==> config.mk <==
export PLATFORM = asap7
export DESIGN_NAME = mem_port_arbiter
export DESIGN_NICKNAME = d
export VERILOG_FILES = /design/src/rtl/mem_arb_pkg.sv /design/src/rtl/arb_rr2.sv /design/src/rtl/mem_port_arbiter.sv
export SDC_FILE = /design/constraint.sdc
export NUM_CORES = 1
export LEC_CHECK = 0
export ABC_AREA = 1
export BUFFER_PORTS_ARGS = -buffer_cell BUFx2_ASAP7_75t_R
export CAP_MARGIN = 20
export CORE_MARGIN = 2.5
export CORE_UTILIZATION = 51
export CORNER = WC
export DETAILED_ROUTE_END_ITERATION = 10
export PLACE_DENSITY = 0.79
export SLEW_MARGIN = 15
export SYNTH_ARGS = -nofsm -noshare
export SYNTH_HDL_FRONTEND = slang
export SYNTH_HIERARCHICAL = 1
export SYNTH_MINIMUM_KEEP_SIZE = 0
export SYNTH_SLANG_ARGS = --single-unit
==> constraint.sdc <==
# times in ps, capacitances in fF
create_clock -name clk -period 430 [get_ports clk]
set_input_delay 43 -clock clk [delete_from_list [all_inputs] [get_ports clk]]
set_output_delay 43 -clock clk [all_outputs]
set_load 0.5 [all_outputs]
==> src/rtl/mem_arb_pkg.sv <==
// Shared types and constants for the IF/data memory port arbiter.
package mem_arb_pkg;

  typedef enum logic [1:0] {IDLE, BEAT, DONE} state_t;
  typedef enum logic       {REQ_IF, REQ_D}    req_id_t;

  localparam int BEATS  = 4;
  localparam int BYTE_W = 8;

endpackage

==> src/rtl/arb_rr2.sv <==
// Two-way combinational picker: a lone requester wins; ties go to the port
// not granted last time, or always to the data port in fixed-priority mode.
module arb_rr2
  import mem_arb_pkg::*;
#(
  parameter bit FIXED_PRIO = 1'b0
) (
  input  logic    req_if,
  input  logic    req_d,
  input  req_id_t last_grant,
  output logic [1:0] grant   // bit 0 = IF, bit 1 = data
);

  // one-hot winner selection
  always_comb begin
    grant = 2'b00;
    if (req_if && req_d) begin
      if (FIXED_PRIO || last_grant == REQ_IF) grant = 2'b10;
      else                                    grant = 2'b01;
    end else if (req_if) begin
      grant = 2'b01;
    end else if (req_d) begin
      grant = 2'b10;
    end
  end

endmodule

==> src/rtl/mem_port_arbiter.sv <==
// Shares a byte-wide single-port memory between the fetch and data ports.
// Each accepted word request becomes four byte beats, then a one-cycle
// rvalid pulse to the requester that owns the transaction.
module mem_port_arbiter
  import mem_arb_pkg::*;
#(
  parameter bit FIXED_PRIO = 1'b0,
  parameter int ADDR_W     = 32
) (
  input  logic              clk,
  input  logic              rst_n,
  input  logic              if_req,
  input  logic [ADDR_W-1:0] if_addr,
  output logic              if_gnt,
  output logic              if_rvalid,
  output logic [31:0]       if_rdata,
  input  logic              d_req,
  input  logic              d_we,
  input  logic [ADDR_W-1:0] d_addr,
  input  logic [31:0]       d_wdata,
  output logic              d_gnt,
  output logic              d_rvalid,
  output logic [31:0]       d_rdata,
  output logic [ADDR_W-1:0] mem_addr,
  output logic              mem_we,
  output logic [7:0]        mem_wdata,
  input  logic [7:0]        mem_rdata
);

  state_t            state, state_nx;
  logic [1:0]        beat;
  req_id_t           id_q, last_grant;
  logic [ADDR_W-1:0] addr_q;
  logic              we_q;
  logic [31:0]       wdata_q, rdata_q, rdata_nx;
  logic [31:0]       if_rdata_q, d_rdata_q;
  logic [1:0]        pick;
  logic              accept;

  arb_rr2 #(.FIXED_PRIO(FIXED_PRIO)) u_arb (
    .req_if     (if_req),
    .req_d      (d_req),
    .last_grant (last_grant),
    .grant      (pick)
  );

  // grants only from IDLE, and never while reset is held
  assign if_gnt = rst_n && (state == IDLE) && pick[0];
  assign d_gnt  = rst_n && (state == IDLE) && pick[1];
  assign accept = if_gnt || d_gnt;

  assign if_rvalid = (state == DONE) && (id_q == REQ_IF);
  assign d_rvalid  = (state == DONE) && (id_q == REQ_D);
  assign if_rdata  = if_rdata_q;
  assign d_rdata   = d_rdata_q;

  // next state, memory drive and read-byte merge
  always_comb begin
    state_nx  = state;
    mem_addr  = addr_q;
    mem_we    = 1'b0;
    mem_wdata = '0;
    rdata_nx  = rdata_q;
    case (state)
      IDLE: if (accept) state_nx = BEAT;
      BEAT: begin
        mem_addr = addr_q + ADDR_W'(beat);
        if (we_q) begin
          mem_we    = 1'b1;
          mem_wdata = wdata_q[BYTE_W*beat +: BYTE_W];
        end else begin
          rdata_nx[BYTE_W*beat +: BYTE_W] = mem_rdata;
        end
        if (beat == 2'(BEATS-1)) state_nx = DONE;
      end
      DONE:    state_nx = IDLE;
      default: state_nx = IDLE;
    endcase
  end

  // transaction capture, beat sequencing and per-port read data holding
  always_ff @(posedge clk or negedge rst_n) begin
    if (!rst_n) begin
      state      <= IDLE;
      beat       <= '0;
      id_q       <= REQ_IF;
      last_grant <= REQ_IF;
      addr_q     <= '0;
      we_q       <= 1'b0;
      wdata_q    <= '0;
      rdata_q    <= '0;
      if_rdata_q <= '0;
      d_rdata_q  <= '0;
    end else begin
      state <= state_nx;
      if (state == IDLE && accept) begin
        id_q       <= d_gnt ? REQ_D : REQ_IF;
        last_grant <= d_gnt ? REQ_D : REQ_IF;
        addr_q     <= d_gnt ? d_addr : if_addr;
        we_q       <= d_gnt && d_we;
        wdata_q    <= d_gnt ? d_wdata : '0;
        rdata_q    <= '0;
        beat       <= '0;
      end else if (state == BEAT) begin
        rdata_q <= rdata_nx;
        beat    <= beat + 2'd1;
        // publish the assembled word as we enter DONE; stores publish 0
        if (beat == 2'(BEATS-1)) begin
          if (id_q == REQ_IF) if_rdata_q <= rdata_nx;
          else                d_rdata_q  <= rdata_nx;
        end
      end
    end
  end

endmodule

==> results.json, run 1 <==
{
  "status": "complete, but fails checks",
  "violations": "negative setup slack",
  "hold_end": "if_rdata[16]$_DFFE_PN0P_",
  "drv_cap": 0,
  "gr-total-overflow": 0,
  "vias": 13100,
  "die_area_um2": 456,
  "h-tree-depth": 4,
  "drc": 0,
  "relSlewSlack_pct": 23.1,
  "ios": 218,
  "finalMaxSlewViolations": 0,
  "clk-insertion-delay-late_ps": 127,
  "wl_per_cell_um": 2.64,
  "reg2reg_to": "addr_q[7]$_DFFE_PN0P_",
  "required_ps": 387,
  "finalClockSkew_ps": 9.41,
  "die_w_um": 21.3,
  "grt_pass1_vias": 11400,
  "grt_max_degree": 81,
  "ys_seq_area_share_pct": 46.2,
  "io_buffers": 217,
  "rsz0062_at_grt": "true",
  "syn_avg_cell_area_um2": 0.143,
  "worst_pin_slew_ps": 246,
  "fin_crit_ps": 643,
  "cts.reportedPaths.clkPinSlew_ps": 27,
  "nets": 1839,
  "start_util_pct": 52.5,
  "setup-violations-final": 210,
  "layout-drive-gt1-share_pct": 48.9,
  "vdd_drop_max_uv": 6760,
  "crit_fanout": 5,
  "yosys_warnings": 33,
  "diodes": 0,
  "clock.fmax_ghz": 1.56,
  "dieHeight_um": 21.3,
  "synth_comb_area_leader": "compound AO/OA/AOI/OAI gates",
  "place_ws_ps": -64.3,
  "cts.sinks": 166,
  "final_antenna_net_count": 0,
  "dpl_cell_area_um2": 166,
  "synth_adder_area_share_pct": 0.150,
  "synth_xor_area_share_pct": 3.65,
  "drt_iter0_drc": 345,
  "grt_use_total_pct": 11.1,
  "reg2reg_slack_ps": -103,
  "cts_inserted_buffers": 17,
  "cts_buffer_depth": 2,
  "area_growth_pct": 51.5,
  "cts_tree": "built",
  "globalplace.congestion": 0.573,
  "cts-root-buf": "BUFx4",
  "grt_pass1_wl_um": 6390,
  "hp-class": "primary input to flop",
  "finalHoldViolCount": 0,
  "netlist_area_um2": 136,
  "worstSetupPathType": "flop to output port",
  "yosys.area_share.simple_pct": 18.6,
  "ys_ff_latch": 166,
  "cp.arrival_ps": 600,
  "synth_cell_type_count": 35,
  "whs_path_depth": 3,
  "fin_crit_sh_pct": 149,
  "num_rows": 59,
  "firstDrtPassIters": 4,
  "avgViaCountPerCell": 7.04,
  "synth_compound_area_share_pct": 22.3,
  "fin_tns_setup_ps": -16665,
  "r2r-start": "state[0]$_DFFE_PN0P_",
  "p_total_mw": 2.59,
  "endpoint_kind": "output port",
  "core_um2": 260,
  "reg2reg_depth": 12,
  "final_cell_area_um2": 207,
  "netlist_instances": 951,
  "post-dp-hpwl_um": 2650,
  "drt-total-wl_um": 4920,
  "p_per_area_nw_per_um2": 12500,
  "p_leak_nw": 2240,
  "worstHoldStart": "mem_rdata[0]",
  "crit_path_start_kind": "flop",
  "worst_slack_ps": -213
}
worst max-delay path by stage:
stage          depth (start not counted)           end  slack, ps             startpoint
2_1_floorplan                         10  mem_addr[30]        -48    beat[0]$_DFFE_PN0P_
3_3_place_gp                           9  mem_addr[25]        -62  addr_q[1]$_DFFE_PN0P_
3_5_place_dp                          10  mem_addr[30]        -64  addr_q[0]$_DFFE_PN0P_
4_1_cts                               10  mem_addr[30]       -190    beat[0]$_DFFE_PN0P_
5_1_grt                                9  mem_addr[28]       -236  addr_q[0]$_DFFE_PN0P_
6_report                               9  mem_addr[28]       -213  addr_q[0]$_DFFE_PN0P_
where the power goes:
part,switching [mW],internal [mW],leakage [nW]
combinational,0.752,0.765,1740
sequential,0.113,0.631,400
clock,0.164,0.160,105
total,1.03,1.56,2240
critical path, stage by stage (launching register included):
cell         delay [ps]
DFFASRHQNx1         104
NOR2x2               27
FAx1                 52
NOR2x1               55
NAND2x2              32
BUFx3                40
NOR3x2               39
NAND3x1              39
XOR2x2               49
BUFx2                31
layer usage:
layer	track usage, %	routed length (µm)	share of wire, %	up-vias
M7	0	0	0	-
M6	0	0	0	0
M5	3.79	330	6.7	6
M4	5.17	805	16	294
M3	24.2	2470	50	1507
M2	20.6	1310	27	6855
M1	-	-	-	4434
logic make-up (layout without fill, tap and decap cells):
kind of cell / after synthesis / after routing
DFF: 166 / 166
and+or+nand+nor: 272 / 274
other: 1 / 166
xor gates and xnor gates: 31 / 31
buffers and inverters: 209 / 833
adders and majority gates: 1 / 1
AOI/OAI and AO/OA: 271 / 271
what timing repair did:
action | CTS | global route
resized for setup | 145 | 100
setup buffers | 30 | 36
cloned | 11 | 7
hold buffers | 254 | 12
setup endpoints to repair | 88 | 202
endpoints found under the hold margin | 95 | 13
pin swaps | 31 | 27
Yosys cell counts:
library cell | count | area [µm²]
DFFASRHQNx1 | 166 | 62.9
INVx1 | 147 | 6.43
NOR2x1 | 125 | 10.9
NAND2x1 | 93 | 8.14
AO21x1 | 73 | 6.39
AOI21x1 | 50 | 5.83
AO22x1 | 49 | 6.43
OA21x2 | 40 | 4.08
AOI22x1 | 32 | 4.67
BUFx2 | 28 | 2.04
XOR2x2 | 20 | 3.21
AND3x1 | 19 | 1.66
OAI21x1 | 17 | 1.98
XNOR2x2 | 11 | 1.76
BUFx3 | 10 | 0.875
AO21x2 | 9 | 0.919
BUFx6f | 7 | 1.02
NAND3x1 | 7 | 1.12
AND2x4 | 6 | 0.875
BUFx4f | 6 | 0.700
AND2x2 | 5 | 0.437
INVx2 | 5 | 0.292
NOR3x1 | 5 | 0.802
BUFx12f | 3 | 0.787
NOR2x2 | 3 | 0.437
AND3x2 | 2 | 0.204
AND4x1 | 2 | 0.204
INVx3 | 2 | 0.146
NAND2x2 | 2 | 0.292
OR3x1 | 2 | 0.175
FAx1 | 1 | 0.204
INVx4 | 1 | 0.0875
OA211x2 | 1 | 0.117
OR2x2 | 1 | 0.0875
TIEHIx1 | 1 | 0.0437
flip-flops by register name (all words and copies together) (netlist names):
| register | flops |
|---|---|
| state | 2 |
| if_rdata | 32 |
| last_grant | 1 |
| rdata_q | 32 |
| we_q | 1 |
| d_rdata | 32 |
| addr_q | 32 |
| beat | 2 |
| wdata_q | 32 |
cells in the final DEF, fill, tap and decap left out, types with 3 or more instances in the layout:
| cell | instances |
|---|---|
| BUFx2 | 539 |
| DFFASRHQNx1 | 166 |
| TIEHIx1 | 166 |
| INVx1 | 143 |
| NOR2x1 | 119 |
| NAND2x1 | 90 |
| AO21x1 | 61 |
| AOI21x1 | 50 |
| OA21x2 | 40 |
| AO22x2 | 35 |
| BUFx3 | 35 |
| BUFx12f | 34 |
| AOI22x1 | 32 |
| BUFx6f | 26 |
| AO21x2 | 21 |
| XOR2x2 | 20 |
| AND3x1 | 17 |
| OAI21x1 | 17 |
| BUFx10 | 16 |
| AO22x1 | 14 |
| XNOR2x2 | 11 |
| NOR2x2 | 10 |
| NAND3x1 | 7 |
| BUFx4f | 7 |
| INVx2 | 6 |
| NAND2x2 | 6 |
| AND2x4 | 5 |
| AND2x2 | 5 |
| INVx4 | 4 |
| INVx3 | 4 |
| INVx6 | 4 |
| CKINVDCx6p67 | 4 |
| NOR3x1 | 3 |
| BUFx4 | 3 |
| BUFx8 | 3 |
stage by stage:
stage,utilization [%],hold WS (ps),instances
after floorplan,-,14.8,1116
after global placement,63.8,45.3,1484
after detailed placement,63.8,45.3,1484
after CTS,76.7,0.00655,1810
after global routing,79.5,0.763,1860
final,79.5,3.37,1860
cell type report:
| type | instances | area, µm² |
|---|---|---|
| repair buffers | 646 | 56.5 |
| clock inverters | 13 | 2.64 |
| well taps | 118 | 3.44 |
| flip-flops and latches | 166 | 62.9 |
| clock buffers | 19 | 3.72 |
| inverters | 155 | 7.07 |
| fillers | 990 | 53.2 |
| multi-input cells | 577 | 63.0 |
| tie cells | 166 | 7.26 |
No activity file was read; power rests on OpenSTA's default activity.
==> inputs of run 2 (changes only) <==
- RECOVER_POWER: unset -> 50
==> run 2 against run 1 <==
The run ends with max-slew violations, negative setup slack unresolved; setup slack worse by 0.11 ps; register-to-register slack is essentially flat; flip-flop and latch count stayed put; power is essentially flat; critical path depth unchanged; die area unchanged; maximum frequency barely moved; clock skew barely moved; worst hold slack worse by 1.7 ps; clock power is essentially flat; critical endpoint unchanged; largest cell class unchanged.
==> results.json, run 2 (same netlist as run 1, synthesis figures left out) <==
{
  "drc": 0,
  "max_stage_delay_ps": 104,
  "fin_crit_sh_pct": 149,
  "grt_use_total_pct": 11.1,
  "p_total_mw": 2.59,
  "r2r-start": "state[0]$_DFFE_PN0P_",
  "rsz0062_at_grt": "true",
  "hp-class": "primary input to flop",
  "worstSetupPathType": "flop to output port",
  "grt_pass1_vias": 11400,
  "dpl_cell_area_um2": 166,
  "final_cell_mix": "BUFx2 (542), DFFASRHQNx1 (166), TIEHIx1 (166)",
  "post-dp-hpwl_um": 2650,
  "start_util_pct": 52.5,
  "die_area_um2": 456,
  "crit_cells": 9,
  "crit_fanout": 5,
  "h-tree-depth": 4,
  "cts_inserted_buffers": 17,
  "drt-total-wl_um": 4910,
  "gr-total-overflow": 0,
  "p_per_area_nw_per_um2": 12500,
  "firstDrtPassIters": 4,
  "finalHoldViolCount": 0,
  "globalplace.congestion": 0.573,
  "worst_pin_slew_ps": 556,
  "drt_iter0_drc": 406,
  "clock.fmax_ghz": 1.56,
  "endpoint_kind": "output port",
  "avgViaCountPerCell": 7.00,
  "cpMaxStageDelayCell": "DFFASRHQNx1",
  "endpoint": "mem_addr[28]",
  "vdd_drop_max_uv": 6760,
  "finalMaxSlewViolations": 81,
  "die_w_um": 21.3,
  "path_cells": "NOR2x2 -> FAx1 -> NOR2x1 -> NAND2x2 -> BUFx3 -> NOR3x2 -> NAND3x1 -> XOR2x2 -> BUFx2",
  "grt_pass1_wl_um": 6390,
  "clk-insertion-delay-late_ps": 128,
  "cts-root-buf": "BUFx4",
  "relSlewSlack_pct": -73.7,
  "violations": "max-slew violations, negative setup slack",
  "ios": 218,
  "crit_family": "simple AND/OR/NAND/NOR gates",
  "final_cell_area_um2": 206,
  "finalClockSkew_ps": 9.46,
  "wl_per_cell_um": 2.64,
  "reg2reg_slack_ps": -101,
  "dieHeight_um": 21.3,
  "p_leak_nw": 2240,
  "core_um2": 260,
  "cts_buffer_depth": 2,
  "fin_crit_ps": 643,
  "fillers": 995,
  "grt_max_degree": 81,
  "layout_commonest_cell": "BUFx2",
  "cts.sinks": 166,
  "cts.reportedPaths.clkPinSlew_ps": 27,
  "worst_slack_ps": -213,
  "required_ps": 387,
  "vias": 13000,
  "cts_tree": "built",
  "nets": 1839,
  "final_antenna_net_count": 0,
  "area_growth_pct": 51.4,
  "num_rows": 59,
  "status": "complete, but fails checks",
  "reg2reg_to": "addr_q[7]$_DFFE_PN0P_",
  "cp.arrival_ps": 600,
  "setup-violations-final": 210,
  "crit_path_start_kind": "flop",
  "drv_cap": 0,
  "critPathBufInv": 2,
  "critical_path.startpoint": "addr_q[0]$_DFFE_PN0P_",
  "layout-drive-gt1-share_pct": 48.9,
  "reg2reg_depth": 12,
  "diodes": 0,
  "io_buffers": 217
}
-- run 2: worst min-delay path by stage --
stage,cells after the start,slack [ps],start,to
after global routing,5,0.8,d_addr[20],addr_q[20]$_DFFE_PN0P_
after detailed placement,1,45,rst_n,if_rdata[26]$_DFFE_PN0P_
final,3,2,mem_rdata[0],if_rdata[16]$_DFFE_PN0P_
after global placement,1,45,rst_n,if_rdata[26]$_DFFE_PN0P_
after CTS,5,0.007,d_addr[9],addr_q[9]$_DFFE_PN0P_
after floorplan,0,15,rst_n,addr_q[0]$_DFFE_PN0P_
-- run 2: layout make-up --
| class | count | area, µm² | share of cell area [%] |
|---|---|---|---|
| clock inverter | 13 | 2.64 | 1.28 |
| tie | 166 | 7.26 | 3.52 |
| tap | 118 | 3.44 | 1.67 |
| timing repair buffer | 646 | 56.3 | 27.3 |
| inverter | 155 | 7.07 | 3.43 |
| clock buffer | 19 | 3.72 | 1.80 |
| sequential | 166 | 62.9 | 30.5 |
| multi-input combinational | 577 | 63.0 | 30.5 |
-- run 2: routing by layer --
metal  part of all wire (%)  global-route usage, %  routed length [µm]  up-vias
M1                        -                      -                   -     4434
M2                       27                   20.6                1310     6804
M3                       50                   24.2                2470     1480
M4                       16                   5.17                 798      304
M5                      6.6                   3.79                 325        6
M6                     0.14                      0                   7        0
M7                        0                      0                   0        -
-- run 2: worst min-delay path, delay by kind of cell --
family	cells	cell delay [ps]
buffers and inverters	1	32
AO/OA/AOI/OAI	2	76
-- run 2: per-stage QoR --
step / instances / worst slack (ps) / util, % / hold WS [ps] / TNS, ps
floorplan: 1116 / -48.0 / - / 14.8 / -315
global placement: 1484 / -61.9 / 63.8 / 45.3 / -1074
detailed placement: 1484 / -64.3 / 63.8 / 45.3 / -1168
CTS: 1810 / -190 / 76.7 / 0.00655 / -9650
global route: 1860 / -236 / 79.4 / 0.763 / -18381
finish: 1860 / -213 / 79.4 / 1.65 / -16809
-- run 2: power by group --
part           switching (mW)  internal (mW)
combinational           0.750          0.764
sequential              0.112          0.632
clock                   0.164          0.160
-- run 2: what timing repair did --
action,4_1_cts,5_1_grt
gates cloned,11,7
hold buffers,254,12
setup endpoints to repair,88,202
hold endpoints to repair,95,13
setup buffers,30,36
resized for setup,145,100
pin swaps,31,27
==> inputs of run 3 (changes only) <==
- CELL_PAD_IN_SITES_DETAIL_PLACEMENT: unset -> 2
- CELL_PAD_IN_SITES_GLOBAL_PLACEMENT: unset -> 2
- CORE_UTILIZATION: 51 -> 33
- PLACE_DENSITY: 0.79 -> unset
- PLACE_DENSITY_LB_ADDON: unset -> 0.1
==> run 3 against run 2 <==
The run still ends with max-slew violations, negative setup slack unresolved; final area grew 1.7%; clock skew shrank 2.2 ps; register-to-register slack better by 48 ps.
==> results.json, run 3 (same netlist as run 1, synthesis figures left out) <==
{
  "area_growth_pct": 54.0,
  "ff_latch_area_um2": 62.9,
  "die_area_um2": 641,
  "wl_per_cell_um": 3.01,
  "vdd_drop_max_uv": 3630,
  "finalHoldViolCount": 0,
  "reg2reg_to": "if_rdata[11]$_DFFE_PN0P_",
  "globalplace.congestion": 0.535,
  "fin_crit_sh_pct": 148,
  "rsz0062_at_grt": "true",
  "final_antenna_net_count": 0,
  "dieHeight_um": 25.3,
  "multi_input_area_um2": 62.8,
  "core_um2": 405,
  "required_ps": 387,
  "grt_pass1_vias": 12000,
  "reg2reg_depth": 11,
  "grt_max_degree": 79,
  "fin_crit_ps": 637,
  "firstDrtPassIters": 4,
  "crit_path_start_kind": "flop",
  "die_w_um": 25.3,
  "status": "complete, but fails checks",
  "crit_family": "simple AND/OR/NAND/NOR gates",
  "r2r-start": "state[1]$_DFFE_PN0P_",
  "setup-violations-final": 207,
  "vias": 12700,
  "fillers": 2865,
  "start_util_pct": 33.7,
  "worstHoldStart": "mem_rdata[7]",
  "worst_pin_slew_ps": 548,
  "nets": 1881,
  "p_per_area_nw_per_um2": 12500,
  "num_rows": 74,
  "cts_inserted_buffers": 17,
  "endpoint_kind": "output port",
  "avgViaCountPerCell": 6.59,
  "post-dp-hpwl_um": 3090,
  "worstSetupPathType": "flop to output port",
  "cts.reportedPaths.clkPinSlew_ps": 25,
  "grt_use_total_pct": 9.28,
  "violations": "max-slew violations, negative setup slack",
  "finalMaxSlewViolations": 136,
  "hp-class": "primary input to flop",
  "fin_tns_setup_ps": -11442,
  "cpMaxStageDelayCell": "DFFASRHQNx1",
  "worst_slack_ps": -207,
  "drt-total-wl_um": 5820,
  "layout_commonest_cell": "BUFx2",
  "layout-drive-gt1-share_pct": 49.8,
  "p_total_mw": 2.61,
  "clock.fmax_ghz": 1.57,
  "final_cell_mix": "BUFx2 (585), DFFASRHQNx1 (166), TIEHIx1 (166)",
  "relSlewSlack_pct": -71.1,
  "endpoint": "mem_addr[26]",
  "cts-root-buf": "BUFx4",
  "max_stage_delay_ps": 103,
  "gr-total-overflow": 0,
  "crit_fanout": 4,
  "critical_path.startpoint": "addr_q[1]$_DFFE_PN0P_",
  "cts.sinks": 166,
  "ios": 218,
  "diodes": 0,
  "cp.arrival_ps": 594,
  "drc": 0,
  "drv_cap": 0,
  "cts_buffer_depth": 2,
  "h-tree-depth": 4,
  "crit_cells": 10,
  "io_buffers": 217,
  "finalClockSkew_ps": 7.27,
  "p_leak_nw": 2330,
  "reg2reg_slack_ps": -53,
  "path_cells": "INVx2 -> FAx1 -> NOR2x1 -> NAND2x2 -> NOR2x1 -> NAND2x2 -> BUFx3 -> NOR3x1 -> XNOR2x2 -> BUFx3",
  "grt_pass1_wl_um": 7370,
  "cts_tree": "built",
  "clk-insertion-delay-late_ps": 130,
  "critPathBufInv": 3,
  "drt_iter0_drc": 214
}
==> run 3: changes by cell type in the layout (fill, tap and decap cells not counted), moves of 3 or more <==
| cell | delta |
|---|---|
| BUFx2 | +43 |
| AO22x1 | +8 |
| AO22x2 | -8 |
| BUFx6f | +7 |
| BUFx3 | -6 |
| BUFx10 | +4 |
| CKINVDCx6p67 | -4 |
| BUFx12f | +3 |
| BUFx4f | -3 |
==> run 3: metrics by stage <==
stage / setup slack (ps) / hold slack (ps) / std cells / utilization [%] / area (µm²)
5_1_grt: -236 / 7.60 / 1931 / 51.9 / 210
4_1_cts: -200 / 1.26 / 1865 / 48.8 / 198
3_5_place_dp: -66.8 / 81.0 / 1523 / 41.4 / 168
2_1_floorplan: -48.0 / 14.8 / 1116 / - / 144
3_3_place_gp: -63.1 / 80.5 / 1523 / 41.4 / 168
6_report: -207 / 16.7 / 1931 / 51.9 / 210
==> run 3: power by group <==
part           leakage (nW)  switching, mW  internal, mW
logic                  1830          0.776         0.773
registers               400          0.114         0.632
clock network           100          0.140         0.176
total                  2330           1.03          1.58
==> run 3: what timing repair did <==
action,in CTS,in global routing
cloned,4,17
gates resized for setup,76,155
setup buffers,6,52
hold buffers,301,1
setup endpoints to repair,86,194
endpoints found under the hold margin,216,8
pin swaps,19,27
==> run 3: worst min path at each step <==
| stage | end | cells past startpoint |
|---|---|---|
| floorplan | addr_q[0]$_DFFE_PN0P_ | 0 |
| global placement | wdata_q[16]$_DFFE_PN0P_ | 2 |
| detailed placement | wdata_q[27]$_DFFE_PN0P_ | 2 |
| CTS | d_rdata[0]$_DFFE_PN0P_ | 3 |
| global route | rdata_q[15]$_DFFE_PN0P_ | 5 |
| finish | rdata_q[15]$_DFFE_PN0P_ | 5 |
==> run 3: layout make-up <==
type / count / share of cell area, %
flip-flops and latches: 166 / 30.0
clock buffers: 26 / 2.22
clock inverters: 5 / 0.201
well taps: 148 / 2.06
tie cells: 166 / 3.46
repair buffers: 688 / 28.7
multi-input cells: 577 / 29.9
inverters: 155 / 3.41
==> run 3: tightest hold or removal path, delay by kind of cell <==
| kind | cells | cell delay [ps] |
|---|---|---|
| buffers and inverters | 3 | 77 |
| AOI/OAI and AO/OA | 2 | 52 |
==> run 3: metal layers <==
layer	vias up	routed length (µm)	track usage, %
M1	4518	-	-
M2	7248	1870	17.1
M3	761	3070	20.6
M4	193	594	4.13
M5	2	279	3.15
M6	2	0	0
M7	-	0	0
